[src/rtl/classifier_pkg.sv]
// Shared constants and enumerations for the cascade-classifier rectangle address path.
package classifier_pkg;

  localparam int W_RECT      = 5;
  localparam int W_RECT_ADDR = 14;
  localparam int W_ADDR      = 10;
  localparam int WIN_W       = 25;

  typedef enum logic [1:0] {FLD_X, FLD_Y, FLD_W, FLD_H} rect_field_t;

  typedef enum logic [1:0] {CRN_A, CRN_B, CRN_C, CRN_D} corner_t;

  typedef enum logic [2:0] {ST_IDLE, ST_REQ, ST_WAIT, ST_CALC, ST_EMIT} gen_state_t;

endpackage

[src/rtl/rect_corner_calc.sv]
// Combinational conversion of one rectangle (x,y,w,h) into its four integral-image
// corner addresses plus a flag for rectangles that leave the 24x24 window.
import classifier_pkg::*;

module rect_corner_calc (
  input  logic [W_RECT-1:0] x_i,
  input  logic [W_RECT-1:0] y_i,
  input  logic [W_RECT-1:0] w_i,
  input  logic [W_RECT-1:0] h_i,
  output logic [W_ADDR-1:0] a_o,
  output logic [W_ADDR-1:0] b_o,
  output logic [W_ADDR-1:0] c_o,
  output logic [W_ADDR-1:0] d_o,
  output logic              oob_o
);

  localparam int CW = W_ADDR + 2;
  localparam logic [W_RECT:0] LIMIT = (W_RECT + 1)'(WIN_W - 1);

  logic [CW-1:0]   x_e;
  logic [CW-1:0]   w_e;
  logic [CW-1:0]   row_top;
  logic [CW-1:0]   row_bot;
  logic [W_RECT:0] right_edge;
  logic [W_RECT:0] bottom_edge;

  assign x_e     = CW'(x_i);
  assign w_e     = CW'(w_i);
  assign row_top = CW'(y_i) * CW'(WIN_W);
  assign row_bot = (CW'(y_i) + CW'(h_i)) * CW'(WIN_W);

  // Sums are formed at full internal width and only truncated at the port.
  assign a_o = W_ADDR'(row_top + x_e);
  assign b_o = W_ADDR'(row_top + x_e + w_e);
  assign c_o = W_ADDR'(row_bot + x_e);
  assign d_o = W_ADDR'(row_bot + x_e + w_e);

  assign right_edge  = {1'b0, x_i} + {1'b0, w_i};
  assign bottom_edge = {1'b0, y_i} + {1'b0, h_i};
  assign oob_o       = (right_edge > LIMIT) || (bottom_edge > LIMIT);

endmodule

[src/rtl/rect_addr_gen.sv]
// Walks the rect memory one field read at a time and streams the A,B,C,D corner
// addresses of every rectangle to the integral-image window read port.
import classifier_pkg::*;

module rect_addr_gen #(
  parameter int N_RECT = 2913
) (
  input  logic                   clk,
  input  logic                   rst,
  input  logic                   start_i,
  output logic                   busy_o,
  output logic                   err_o,
  output logic                   mem_addr_valid_o,
  input  logic                   mem_addr_ready_i,
  output logic [W_RECT_ADDR-1:0] mem_addr_data_o,
  input  logic                   mem_data_valid_i,
  output logic                   mem_data_ready_o,
  input  logic [W_RECT-1:0]      mem_data_i,
  output logic                   addr_valid_o,
  input  logic                   addr_ready_i,
  output logic [W_ADDR-1:0]      addr_data_o,
  output logic [1:0]             addr_corner_o,
  output logic                   addr_last_o
);

  localparam int W_R = W_RECT_ADDR - 2;
  localparam logic [W_R-1:0] LAST_R = W_R'(N_RECT - 1);

  gen_state_t  state_q, state_d;
  logic [W_R-1:0] r_q, r_d;
  rect_field_t k_q, k_d;
  corner_t     crn_q, crn_d;
  logic        err_q, err_d;

  logic [W_RECT-1:0] fld_q [4];
  logic [W_ADDR-1:0] cr_q  [4];
  logic [W_ADDR-1:0] calc_a, calc_b, calc_c, calc_d;
  logic              calc_oob;

  rect_corner_calc u_calc (
    .x_i   (fld_q[FLD_X]),
    .y_i   (fld_q[FLD_Y]),
    .w_i   (fld_q[FLD_W]),
    .h_i   (fld_q[FLD_H]),
    .a_o   (calc_a),
    .b_o   (calc_b),
    .c_o   (calc_c),
    .d_o   (calc_d),
    .oob_o (calc_oob)
  );

  always_ff @(posedge clk) begin
    if (rst) begin
      state_q <= ST_IDLE;
      r_q     <= '0;
      k_q     <= FLD_X;
      crn_q   <= CRN_A;
      err_q   <= 1'b0;
    end else begin
      state_q <= state_d;
      r_q     <= r_d;
      k_q     <= k_d;
      crn_q   <= crn_d;
      err_q   <= err_d;
    end
  end

  // Only one field read is ever in flight: REQ issues it, WAIT collects it.
  always_comb begin
    state_d = state_q;
    r_d     = r_q;
    k_d     = k_q;
    crn_d   = crn_q;
    err_d   = err_q;
    case (state_q)
      ST_IDLE: begin
        if (start_i) begin
          state_d = ST_REQ;
          r_d     = '0;
          k_d     = FLD_X;
          err_d   = 1'b0;
        end
      end
      ST_REQ: begin
        if (mem_addr_ready_i) state_d = ST_WAIT;
      end
      ST_WAIT: begin
        if (mem_data_valid_i) begin
          if (k_q == FLD_H) begin
            state_d = ST_CALC;
          end else begin
            k_d     = rect_field_t'(k_q + 2'd1);
            state_d = ST_REQ;
          end
        end
      end
      ST_CALC: begin
        state_d = ST_EMIT;
        crn_d   = CRN_A;
        if (calc_oob) err_d = 1'b1;
      end
      ST_EMIT: begin
        if (addr_ready_i) begin
          if (crn_q == CRN_D) begin
            k_d = FLD_X;
            if (r_q == LAST_R) begin
              state_d = ST_IDLE;
              r_d     = '0;
            end else begin
              state_d = ST_REQ;
              r_d     = r_q + W_R'(1);
            end
          end else begin
            crn_d = corner_t'(crn_q + 2'd1);
          end
        end
      end
      default: state_d = ST_IDLE;
    endcase
  end

  always_ff @(posedge clk) begin
    if (rst) begin
      for (int i = 0; i < 4; i++) fld_q[i] <= '0;
    end else if (state_q == ST_WAIT && mem_data_valid_i) begin
      fld_q[k_q] <= mem_data_i;
    end
  end

  // Corners are frozen in CALC so addr_data stays stable however long EMIT stalls.
  always_ff @(posedge clk) begin
    if (rst) begin
      for (int i = 0; i < 4; i++) cr_q[i] <= '0;
    end else if (state_q == ST_CALC) begin
      cr_q[CRN_A] <= calc_a;
      cr_q[CRN_B] <= calc_b;
      cr_q[CRN_C] <= calc_c;
      cr_q[CRN_D] <= calc_d;
    end
  end

  assign busy_o           = (state_q != ST_IDLE);
  assign err_o            = err_q;
  assign mem_addr_valid_o = (state_q == ST_REQ);
  assign mem_addr_data_o  = {r_q, k_q};
  assign mem_data_ready_o = (state_q == ST_WAIT);
  assign addr_valid_o     = (state_q == ST_EMIT);
  assign addr_data_o      = cr_q[crn_q];
  assign addr_corner_o    = crn_q;
  assign addr_last_o      = (state_q == ST_EMIT) && (crn_q == CRN_D) && (r_q == LAST_R);

endmodule

[config.mk]
export PLATFORM = ihp-sg13g2
export DESIGN_NAME = rect_addr_gen
export DESIGN_NICKNAME = d
export VERILOG_FILES = /design/src/rtl/classifier_pkg.sv /design/src/rtl/rect_corner_calc.sv /design/src/rtl/rect_addr_gen.sv
export SDC_FILE = /design/constraint.sdc
export NUM_CORES = 1
export LEC_CHECK = 0
export BUFFER_PORTS_ARGS = -buffer_cell sg13g2_buf_2
export CELL_PAD_IN_SITES_DETAIL_PLACEMENT = 0
export CELL_PAD_IN_SITES_GLOBAL_PLACEMENT = 2
export CORE_MARGIN = 25
export CORE_UTILIZATION = 40
export CTS_CLUSTER_SIZE = 7
export DETAILED_ROUTE_END_ITERATION = 16
export MAX_ROUTING_LAYER = Metal4
export PLACE_DENSITY_LB_ADDON = 0.1
export SLEW_MARGIN = 40
export SYNTH_ARGS = -nofsm -noshare
export SYNTH_HDL_FRONTEND = slang
export SYNTH_SLANG_ARGS = --single-unit
[constraint.sdc]
create_clock -name clk -period 2.8 [get_ports clk]
set_input_delay 0.28 -clock clk [delete_from_list [all_inputs] [get_ports clk]]
set_output_delay 0.28 -clock clk [all_outputs]
set_load 0.05 [all_outputs]
# After elaboration in Yosys (flattened, before gate mapping)
# Memories as Yosys holds them, arrays and structs flattened. A register that Yosys moved wholly into a read port is not among the register bits.
# Cells that the tools add are included.
[totals]
reg_bits = 20
latchBits = 0
mem_bits_rw = 60
rom_bits = 0
input_bits = 11
output_inout_bits = 32
elab_cells = 98
mem_count = 2
[memory_table]
columns = ["name", "depth", "word_bits", "rd", "rd_ports_with_merged_regs", "wr", "line_no", "source"]
rows = [
  ["cr_q", 4, 10, 1, 1, 4, "rect_addr_gen.sv:36", "logic [W_ADDR-1:0] cr_q [4];"],
  ["fld_q", 4, 5, 4, 0, 4, "rect_addr_gen.sv:35", "logic [W_RECT-1:0] fld_q [4];"],
]
[op_classes]
n_addsub = 10
mul = 2
div = 0
n_lt_le_gt_ge = 2
eq_ne = 15
n_shift = 0
muxes = 42
bitwise_logic = 4
reduce_logical = 16
[op_table]
columns = ["cell", "count"]
rows = [
  ["$mux 12", 4],
  ["$add 10x5->10", 4],
  ["$mux 10", 4],
  ["$pmux 12 s2", 1],
  ["$mux 2", 11],
  ["$add 5x5->6", 3],
  ["$mux 3", 5],
  ["$pmux 3 s5", 1],
  ["$add 12x1->12 const B", 1],
  ["$eq 12x12->1 const B", 1],
  ["$gt 6x5->1 const B", 2],
  ["$mul 12x5->10 const B", 1],
  ["$mux 1", 12],
  ["$mul 5x5->10 const B", 1],
  ["$ne 2x2->1 const B", 5],
  ["$eq 3x2->1 const B", 2],
  ["$ne 2x1->1 const B", 3],
  ["$pmux 2 s3", 1],
  ["$reduce_and 3->1", 2],
  ["$reduce_and 6->1", 1],
  ["$reduce_bool 2->1", 3],
  ["$reduce_bool 3->1", 2],
  ["$mux 5", 1],
  ["$reduce_and 5->1", 1],
  ["other kinds (12)", 19],
]

# Depth between registers and ports, before layout
# Gate-level depths: netlist of the first run.
[depth]
depth_word = 7
mapped_depth = 19
mapped_depth_nobuf = 13

# By module
# Synthesis of the first run repeated with hierarchy kept, for this count alone.
[unflattened]
hier_cells = 850
area_unflattened_um2 = 11976.3
[modules_own_cells]
columns = ["module", "instances", "cells_each", "area_per_inst_um2", "seq_area_each_um2"]
rows = [
  ["rect_addr_gen", 1, 395, 7259.3, 4017.1],
  ["rect_corner_calc", 1, 455, 4717.1, 0.0],
]

# Worst setup path after synthesis of the first run
# Ideal clock, no wire load.
[synth_timing]
path_kind = "flip-flop to flip-flop"
startpoint = "mem fld_q[3][1]"
endpoint = "mem cr_q[3][8]"
setup_time_ns = 0.117
arrival_time_ns = 2.313
required_time_ns = 2.683
slack_ns = 0.370
stages_incl_launch_ff = 18
path_buffers = 4
period_less_slack_ns = 2.430
cell_sequence = "dfrbpq_1 > buf_8 > xor2_1 > mux2_1 > or4_1 > a21oi_2 > and3_1 > buf_4 > o21ai_1 > buf_4 > nand2_2 > mux2_1 > or3_1 > xnor2_1 > and3_1 > buf_4 > xor2_1 > a21o_1"
[synth_rtl]
columns = ["item", "line_no"]
rows = [
  ["from (decl)", "rect_addr_gen.sv:35"],
  ["to (decl)", "rect_addr_gen.sv:36"],
]

==> results of run 1 <==
==> path summary, 6_finish.rpt <==
check / start / endpoint / slack [ps]
setup / recovery: fld_q[1][1] / cr_q[3][8] / 200
hold / removal: mem_data_i[1] / fld_q[0][1] / 170
setup reg to reg: fld_q[1][1] / cr_q[3][8] / 200
hold reg to reg: cr_q[3][2] / cr_q[3][2] / 290
==> sequential cells by signal, summed over array words and instances, names as in the netlist, named ones only <==
register	cells
addr_corner_o	2
cr_q	40
state_q	3
r_q	12
k_q	2
err_o	1
fld_q	20
==> routing by layer <==
layer | track usage, % | up-vias | share of wire, %
Metal3 | 11.4 | 69 | 46
Metal5 | - | - | 0
Metal2 | 16.1 | 2417 | 52
Metal4 | 0.298 | 0 | 2.0
Metal1 | - | 2858 | -
==> area by class of cell <==
type	instances	share of cell area [%]
clock inverter	14	0.607
multi-input combinational	594	49.1
timing repair buffer	106	6.78
tie	82	4.74
sequential	82	32.0
inverter	18	0.781
clock buffer	17	5.97
==> where the power goes <==
part	switching, mW	internal [mW]
combinational	0.0752	0.0333
sequential	0.00716	1.60
clock	0.396	0.870
total	0.479	2.50
==> logic make-up after synthesis <==
kind of cell              share of synthesized area [%]
buffers and inverters                              6.33
and+or+nand+nor                                    27.6
other                                            0.0668
xor gates and xnor gates                           10.3
AOI/OAI and AO/OA                                  12.7
DFF                                                37.0
muxes                                              6.01
==> synth_stat cells (3+ instances only) <==
master,instances
sg13g2_nand2b_1,12
sg13g2_o21ai_1,50
sg13g2_or2_1,13
sg13g2_dfrbpq_1,82
sg13g2_nor4_1,6
sg13g2_nand2_2,4
sg13g2_inv_1,18
sg13g2_and2_1,18
sg13g2_and3_1,7
sg13g2_buf_2,5
sg13g2_mux4_1,10
sg13g2_or3_1,7
sg13g2_nor2_1,86
sg13g2_buf_8,3
sg13g2_buf_1,51
sg13g2_nor2b_1,17
sg13g2_xnor2_1,56
sg13g2_nand4_1,11
sg13g2_a21oi_2,4
sg13g2_nand2_1,97
sg13g2_a21oi_1,60
sg13g2_a22oi_1,16
sg13g2_nor3_1,29
sg13g2_nand3_1,31
sg13g2_buf_4,4
sg13g2_nand3b_1,7
sg13g2_mux2_1,15
sg13g2_a21o_1,5
sg13g2_xor2_1,21
sg13g2_a221oi_1,5
==> tightest hold or removal path, delay by kind of cell <==
kind / cells / cell delay, ps
AO/OA/AOI/OAI: 1 / 40
buffers and inverters: 1 / 80
AND/OR/NAND/NOR: 1 / 40
==> repair_timing <==
action,4_1_cts,5_1_grt
hold endpoints to repair,0,0
setup buffers,0,5
gates resized for setup,0,2
setup endpoints to repair,0,4
==> per-stage QoR <==
stage                     utilization [%]  total power [mW]
final                                47.0              2.98
after CTS                            46.8              3.00
after global routing                 47.0              3.08
after floorplan                         -              1.70
after global placement               43.7              1.73
after detailed placement             43.7              1.73
==> results by stage, run 1 <==
Floorplanning:
- The region available for standard cell placement spans 26700 µm².
- The floorplan has 43 rows.
- The floorplan step defined a die boundary enclosing 46100 µm².
- The initial cell density of the core is 40.7%.
- The number of I/O pins is 43.
- In this run the horizontal extent of the chip is 215 µm.
- The floorplan step set the die height to 215 µm.
- During tapcell insertion the tool placed 0 well taps.

GRT:
- The remaining global-route overflow is 0.
- The largest net degree at the start of global routing is 17.
- The initial antenna violation count was 0.
- The via count of the first global-routing pass came to 5605.
- The first global-routing pass estimated 36100 µm of wire.
- Global routing consumed, over all layers together, 9.47% of the routing resources.

Power:
- The cell leakage power is 932 nW.
- Across the VDD grid, the largest voltage drop is 4.58 mV.
- The power density relative to cell area is 238 nW/µm².

Timing:
- The worst hold slack is 170 ps.
- The clock tree skew after final layout is 17.0 ps.
- After layout, the worst setup slack is 196 ps.
- The sum of negative setup slack is 0 ps.
- Setup violations remaining at the end of the flow were counted as 0.
- Measured against its own limit, the worst slew margin works out to 80.5%.
- The final-report max-slew violation count is 0.
- The number of max-fanout violations in the final report came to 1.
- For the pin with the worst max-slew slack, the measured transition is 490 ps.
- The final critical-path share of the clock period is 93.0%.
- The shortest clock period the worst path allows after layout is 2600 ps.
- The achievable clock frequency is 384 MHz.
- Setup repair after global routing left no endpoint under its margin.
- The hold violation total from the final report was 0.

Synthesis:
- Among all flip-flop cells after synthesis, the most frequent one is sg13g2_dfrbpq_1.
- The flop and latch count out of synthesis is 82.
- The post-synthesis sequential area ratio is 37.0%.
- After synthesis, the largest area contributor takes up 37.0% of total cell area.
- For this run, the number of Yosys warnings is 1.
- After synthesis, the cell types taking the most area are sg13g2_dfrbpq_1 37%, sg13g2_xnor2_1 7.5%, sg13g2_nand2_1 6.5%, sg13g2_nor2_1 5.7%, sg13g2_a21oi_1 5.0%.
- The count of mapped cells out of synthesis is 759.
- The cell taking the most area after synthesis is sg13g2_dfrbpq_1.
- Counting distinct cell types in the post-synthesis netlist gives 38.
- In this run the mean area of a mapped cell was 14.3 µm².
- The mapped netlist covers 10900 µm².

Route:
- The number of DRC markers after the initial detailed-route iteration is 232.
- The routed length on Metal3 is 10500 µm.
- The total wire length after detailed routing is 22900 µm.
- The routed length per placed instance is 25.0 µm.
- Summed over all nets, wire length on Metal4 after detailed routing comes to 448 µm.
- The first detailed-routing pass took 4 iterations.
- The remaining antenna violation count after routing is 0.
- In the routed design, unresolved DRC markers number 0.
- The wire length on Metal2 is 11900 µm.
- The detailed-route via count is 5344.
- After detailed routing, the number of vias per cell comes to 5.85.

Clock network:
- Counting the buffers created by CTS gives 17.
- The clock net sink count is 82.
- The clock network latency to the later pin of the worst-skew pair is 310 ps.
- The tree is rooted in a sg13g2_buf_8.
- Hold repair after CTS inserted 0 buffers.
- In this run the deepest clock path goes through 2 buffers.
- After clock tree synthesis, the clock-pin slew on the worst setup and hold paths is 30 ps.
- The clock tree from TritonCTS is done.
- The H-tree depth is 4.

Setup path:
- Data on the critical path is required at its endpoint by 2990 ps.
- The endpoint type of the worst setup path is a flip-flop.
- At the worst endpoint, the arrival time is 2800 ps.
- The family with the most delay on the worst path is simple AND/OR/NAND/NOR gates.
- The count of buffering cells on the critical path with inverters included is 2.
- The slowest stage of the critical path is the sg13g2_dfrbpq_1 cell.
- In this run the number of cells on the critical path is 14.
- The signal on the critical path passes through buf_1 -> nor2_1 -> buf_1 -> or2_2 -> a221oi_1 -> or2_2 -> xnor2_1 -> a21o_2 -> a22oi_1 -> nand4_1 -> xnor2_1 -> and3_1 -> xor2_1 -> a21o_1.
- The depth of the most critical reg-to-reg path is 14.
- STA classifies the critical path startpoint as a flip-flop.
- The category of the most critical setup path is flip-flop to flip-flop.
- For this run, the slowest stage of the critical path takes 280 ps.
- The maximum fanout encountered on the critical timing path is 8.

Layout:
- The sequential cells in the finished layout cover a total of 4020 µm².
- The final cell count without fillers is 913.
- The final-stage net count is 912.
- Summing all multi-input logic gate instances after layout gives 6160 µm².
- In the layout the commonest cells are 96 x sg13g2_nand2_1, 86 x sg13g2_nor2_1, 82 x sg13g2_dfrbpq_1, 82 x sg13g2_tiehi, 61 x sg13g2_buf_1.
- The area of all placed cells without fillers is 12500 µm².
- The antenna diode count is 0.
- Cells with a size suffix above 1 make up 8.32% of the layout.
- Compared with the post-synthesis result, the final layout area differs by 15.5%.
- The number of fillers in the final layout is 1650.
- The most frequent standard cell in the layout excluding fill and tap cells is sg13g2_nand2_1.

Placed design:
- Port buffering added 42 buffers.
- The global placer's final weighted congestion is 0.620.
- The post-place instance area is 11700 µm².
- The number of placed instances, taps included, is 877.
- The pre-CTS setup slack is 127 ps.
- The half-perimeter wire length after placement is 18500 µm.

Flow run:
- Max-cap violations in this run came to 0.

Min path:
- The class of the most critical hold timing path is input port to flip-flop.
- The number of cells traversed by the worst hold path is 3.

Run status:
- The run finished, with violations left.
- The final reports fail on max-fanout violations.
No activity file was read; power rests on OpenSTA's default activity.
==> run 2: changes to the inputs <==
CORE_ASPECT_RATIO = 0.8   (was not set)
HOLD_SLACK_MARGIN = 0.1   (was not set)
==> results by stage, run 2 (synthesized netlist as in run 1, its figures left out) <==
Flow run:
- The max-capacitance violation count is 0.

Clock network:
- The later pin in the worst-skew pair is clocked with a latency of 310 ps.
- Buffers inserted to repair hold after CTS numbered 0.
- The clock net sink count is 82.
- The buffer cell driving the clock tree root is sg13g2_buf_8.
- The CTS buffer count is 17.
- The clock tree from TritonCTS is done.
- The H-tree was split into 4 levels.
- The maximum clock insertion buffer count is 2.
- The clock transition at the register clock pins on the worst setup and hold paths after CTS is 30 ps.

GRT:
- The first global-routing pass estimated 36200 µm of wire.
- The initial antenna violation count is 0.
- The via count of the first global-routing pass is 5620.
- The overall routing resource usage is 9.36%.
- For this run the aggregate overflow at the end of global routing stands at 0.
- Entering global routing, the biggest net connects 17 pins.

Timing:
- The hold violation total from the final report is 0.
- The achievable clock frequency is 373 MHz.
- The relative slew slack is 81.6%.
- Setup repair after global routing left no endpoint under its margin.
- The count of endpoints failing setup in the final report is 0.
- In the finished design, the share of the clock period the worst path needs comes to 95.7%.
- The number of max-fanout violations in the final report is 1.
- The shortest clock period the worst path allows after layout is 2680 ps.
- The transition time of the tightest slew-check pin is 462 ps.
- The final-report max-slew violation count was 0.
- Summed over all failing endpoints, the final setup total negative slack is 0 ps.
- The clock tree skew after final layout is 23.3 ps.

Setup path:
- STA classifies the critical path startpoint as a flip-flop.
- STA classifies the critical path endpoint as a flip-flop.
- Among cell families on the critical path, the largest total delay comes from simple AND/OR/NAND/NOR gates.
- STA puts the critical path data required time at 3000 ps.
- Together, buffers and inverters on the worst path number 1.
- The standard cell with the maximum stage delay on the critical path is sg13g2_xor2_1.
- Of all nets on the critical path, the largest fanout is 8.
- In this design, the stage delay of the slowest critical-path cell is 290 ps.
- Data arrives at the worst endpoint at 2880 ps.
- By startpoint and endpoint, the worst setup path is classified as flip-flop to flip-flop.
- The critical path goes through xor2_1 -> mux2_1 -> or4_1 -> a21oi_2 -> and3_1 -> o21ai_1 -> buf_8 -> nand2_2 -> mux2_1 -> or3_1 -> xnor2_1 -> and3_1 -> xor2_1 -> a21o_1.

Route:
- Using the TritonRoute via totals, the vias-per-cell ratio works out to 5.87.
- In the routed design, unresolved DRC markers number 0.
- Dividing the detail-routed wire length by the instance count gives 25.3 µm.
- The first-pass iteration count of the detailed router is 4.
- The wire length on Metal2 is 11500 µm.
- The remaining antenna violation count after routing is 0.
- Wire segments on Metal4 add up to 355 µm in the final route.
- The detailed router placed 5344 vias in this run.
- The total wire length after detailed routing is 23000 µm.
- The routed length on Metal3 is 11200 µm.
- The number of DRC markers after the initial detailed-route iteration is 248.

Layout:
- The register with the most flip-flops in the layout has 40 of them.
- The library cells used most frequently in the layout, excluding fill and tap cells, are 96 x sg13g2_nand2_1, 86 x sg13g2_nor2_1, 82 x sg13g2_dfrbpq_1, 82 x sg13g2_tiehi.
- The number of fillers in the final layout is 1606.
- Summing all multi-input logic gate instances after layout gives 6160 µm².
- The largest registers in the layout are cr_q (40), fld_q (20), r_q (12).
- The antenna diode count is 0.
- The share of post-route cells with drive strength above 1 is 8.13%.
- The area growth from synthesis to layout is 15.4%.
- The final-stage net count is 909.
- The register name with the most flops is cr_q.
- The most frequent standard cell in the layout excluding fill and tap cells is sg13g2_nand2_1.
- The share of the core filled with cells is 47.6%.
- In the final layout, flip-flops and latches occupy 4020 µm².

Floorplanning:
- The floorplan step defined a core boundary enclosing 26300 µm².
- The flow inserted 0 tap cells.
- The die height is 197 µm.
- The floorplan die area is 46200 µm².
- The die is 234 µm wide.
- In this run the count of I/O pins placed on the die edge is 43.
- The initial cell density of the core is 41.3%.
- The floorplan has 38 rows.

Placed design:
- The number of buffers inserted by port buffering is 42.
- The half-perimeter wire length after placement is 18700 µm.
- The global placer's final weighted congestion is 0.611.

Power:
- The power density relative to cell area is 238 nW/µm².
- The peak supply drop is 5.99 mV.
- The cell leakage power is 912 nW.

Min path:
- The tightest min-delay check is of the input port to flip-flop type.

Run status:
- The run finished, with violations left.
- The final reports fail on max-fanout violations.
==> run 2: changes by cell type in the layout (fill, tap and decap cells not counted) <==
cell | previous run | this run
sg13g2_buf_1 | 61 | 60
sg13g2_buf_2 | 45 | 42
sg13g2_buf_8 | 1 | 2
==> run 2: repair_timing <==
action	in CTS	in global routing
setup buffers	0	1
endpoints found under the setup margin	0	4
resized for setup	0	2
==> run 2: metrics by stage <==
step | setup WS (ps) | instance area, µm² | hold slack (ps) | std cells | power, mW
6_report | 120 | 12500 | 156 | 910 | 2.98
5_1_grt | 30.0 | 12500 | 140 | 910 | 3.08
4_1_cts | 42.7 | 12500 | 126 | 909 | 3.00
3_5_place_dp | 29.7 | 11700 | 289 | 878 | 1.73
3_3_place_gp | 165 | 11700 | 283 | 878 | 1.73
2_1_floorplan | 370 | 11500 | 273 | 840 | 1.70
==> run 2: where the power goes <==
part           internal [mW]  switching, mW  total, mW
clock                  0.871          0.398       1.27
sequential              1.60        0.00688       1.60
combinational         0.0330         0.0756      0.109
total                   2.50          0.481       2.98
==> run 2: per-layer routing <==
layer / vias up / GRT usage [%] / part of all wire, %
Metal1: 2851 / - / -
Metal2: 2406 / 15.1 / 50
Metal3: 87 / 12.1 / 49
Metal4: 0 / 0.0566 / 1.5
Metal5: - / - / 0
==> run 2: cell type report <==
class	instances	share of cell area [%]
tie	82	4.75
timing repair buffer	103	6.70
sequential	82	32.0
inverter	18	0.782
clock buffer	17	5.98
multi-input combinational	594	49.1
clock inverter	14	0.608
==> run 2: path summary, 6_finish.rpt <==
path                endpoint   startpoint  cells after the start  slack (ps)
setup / recovery  cr_q[3][8]  fld_q[3][1]                     14         120
hold / removal    state_q[1]          rst                      2         160
setup reg to reg  cr_q[3][8]  fld_q[3][1]                     14         120
hold reg to reg   cr_q[1][6]   cr_q[1][6]                      2         300
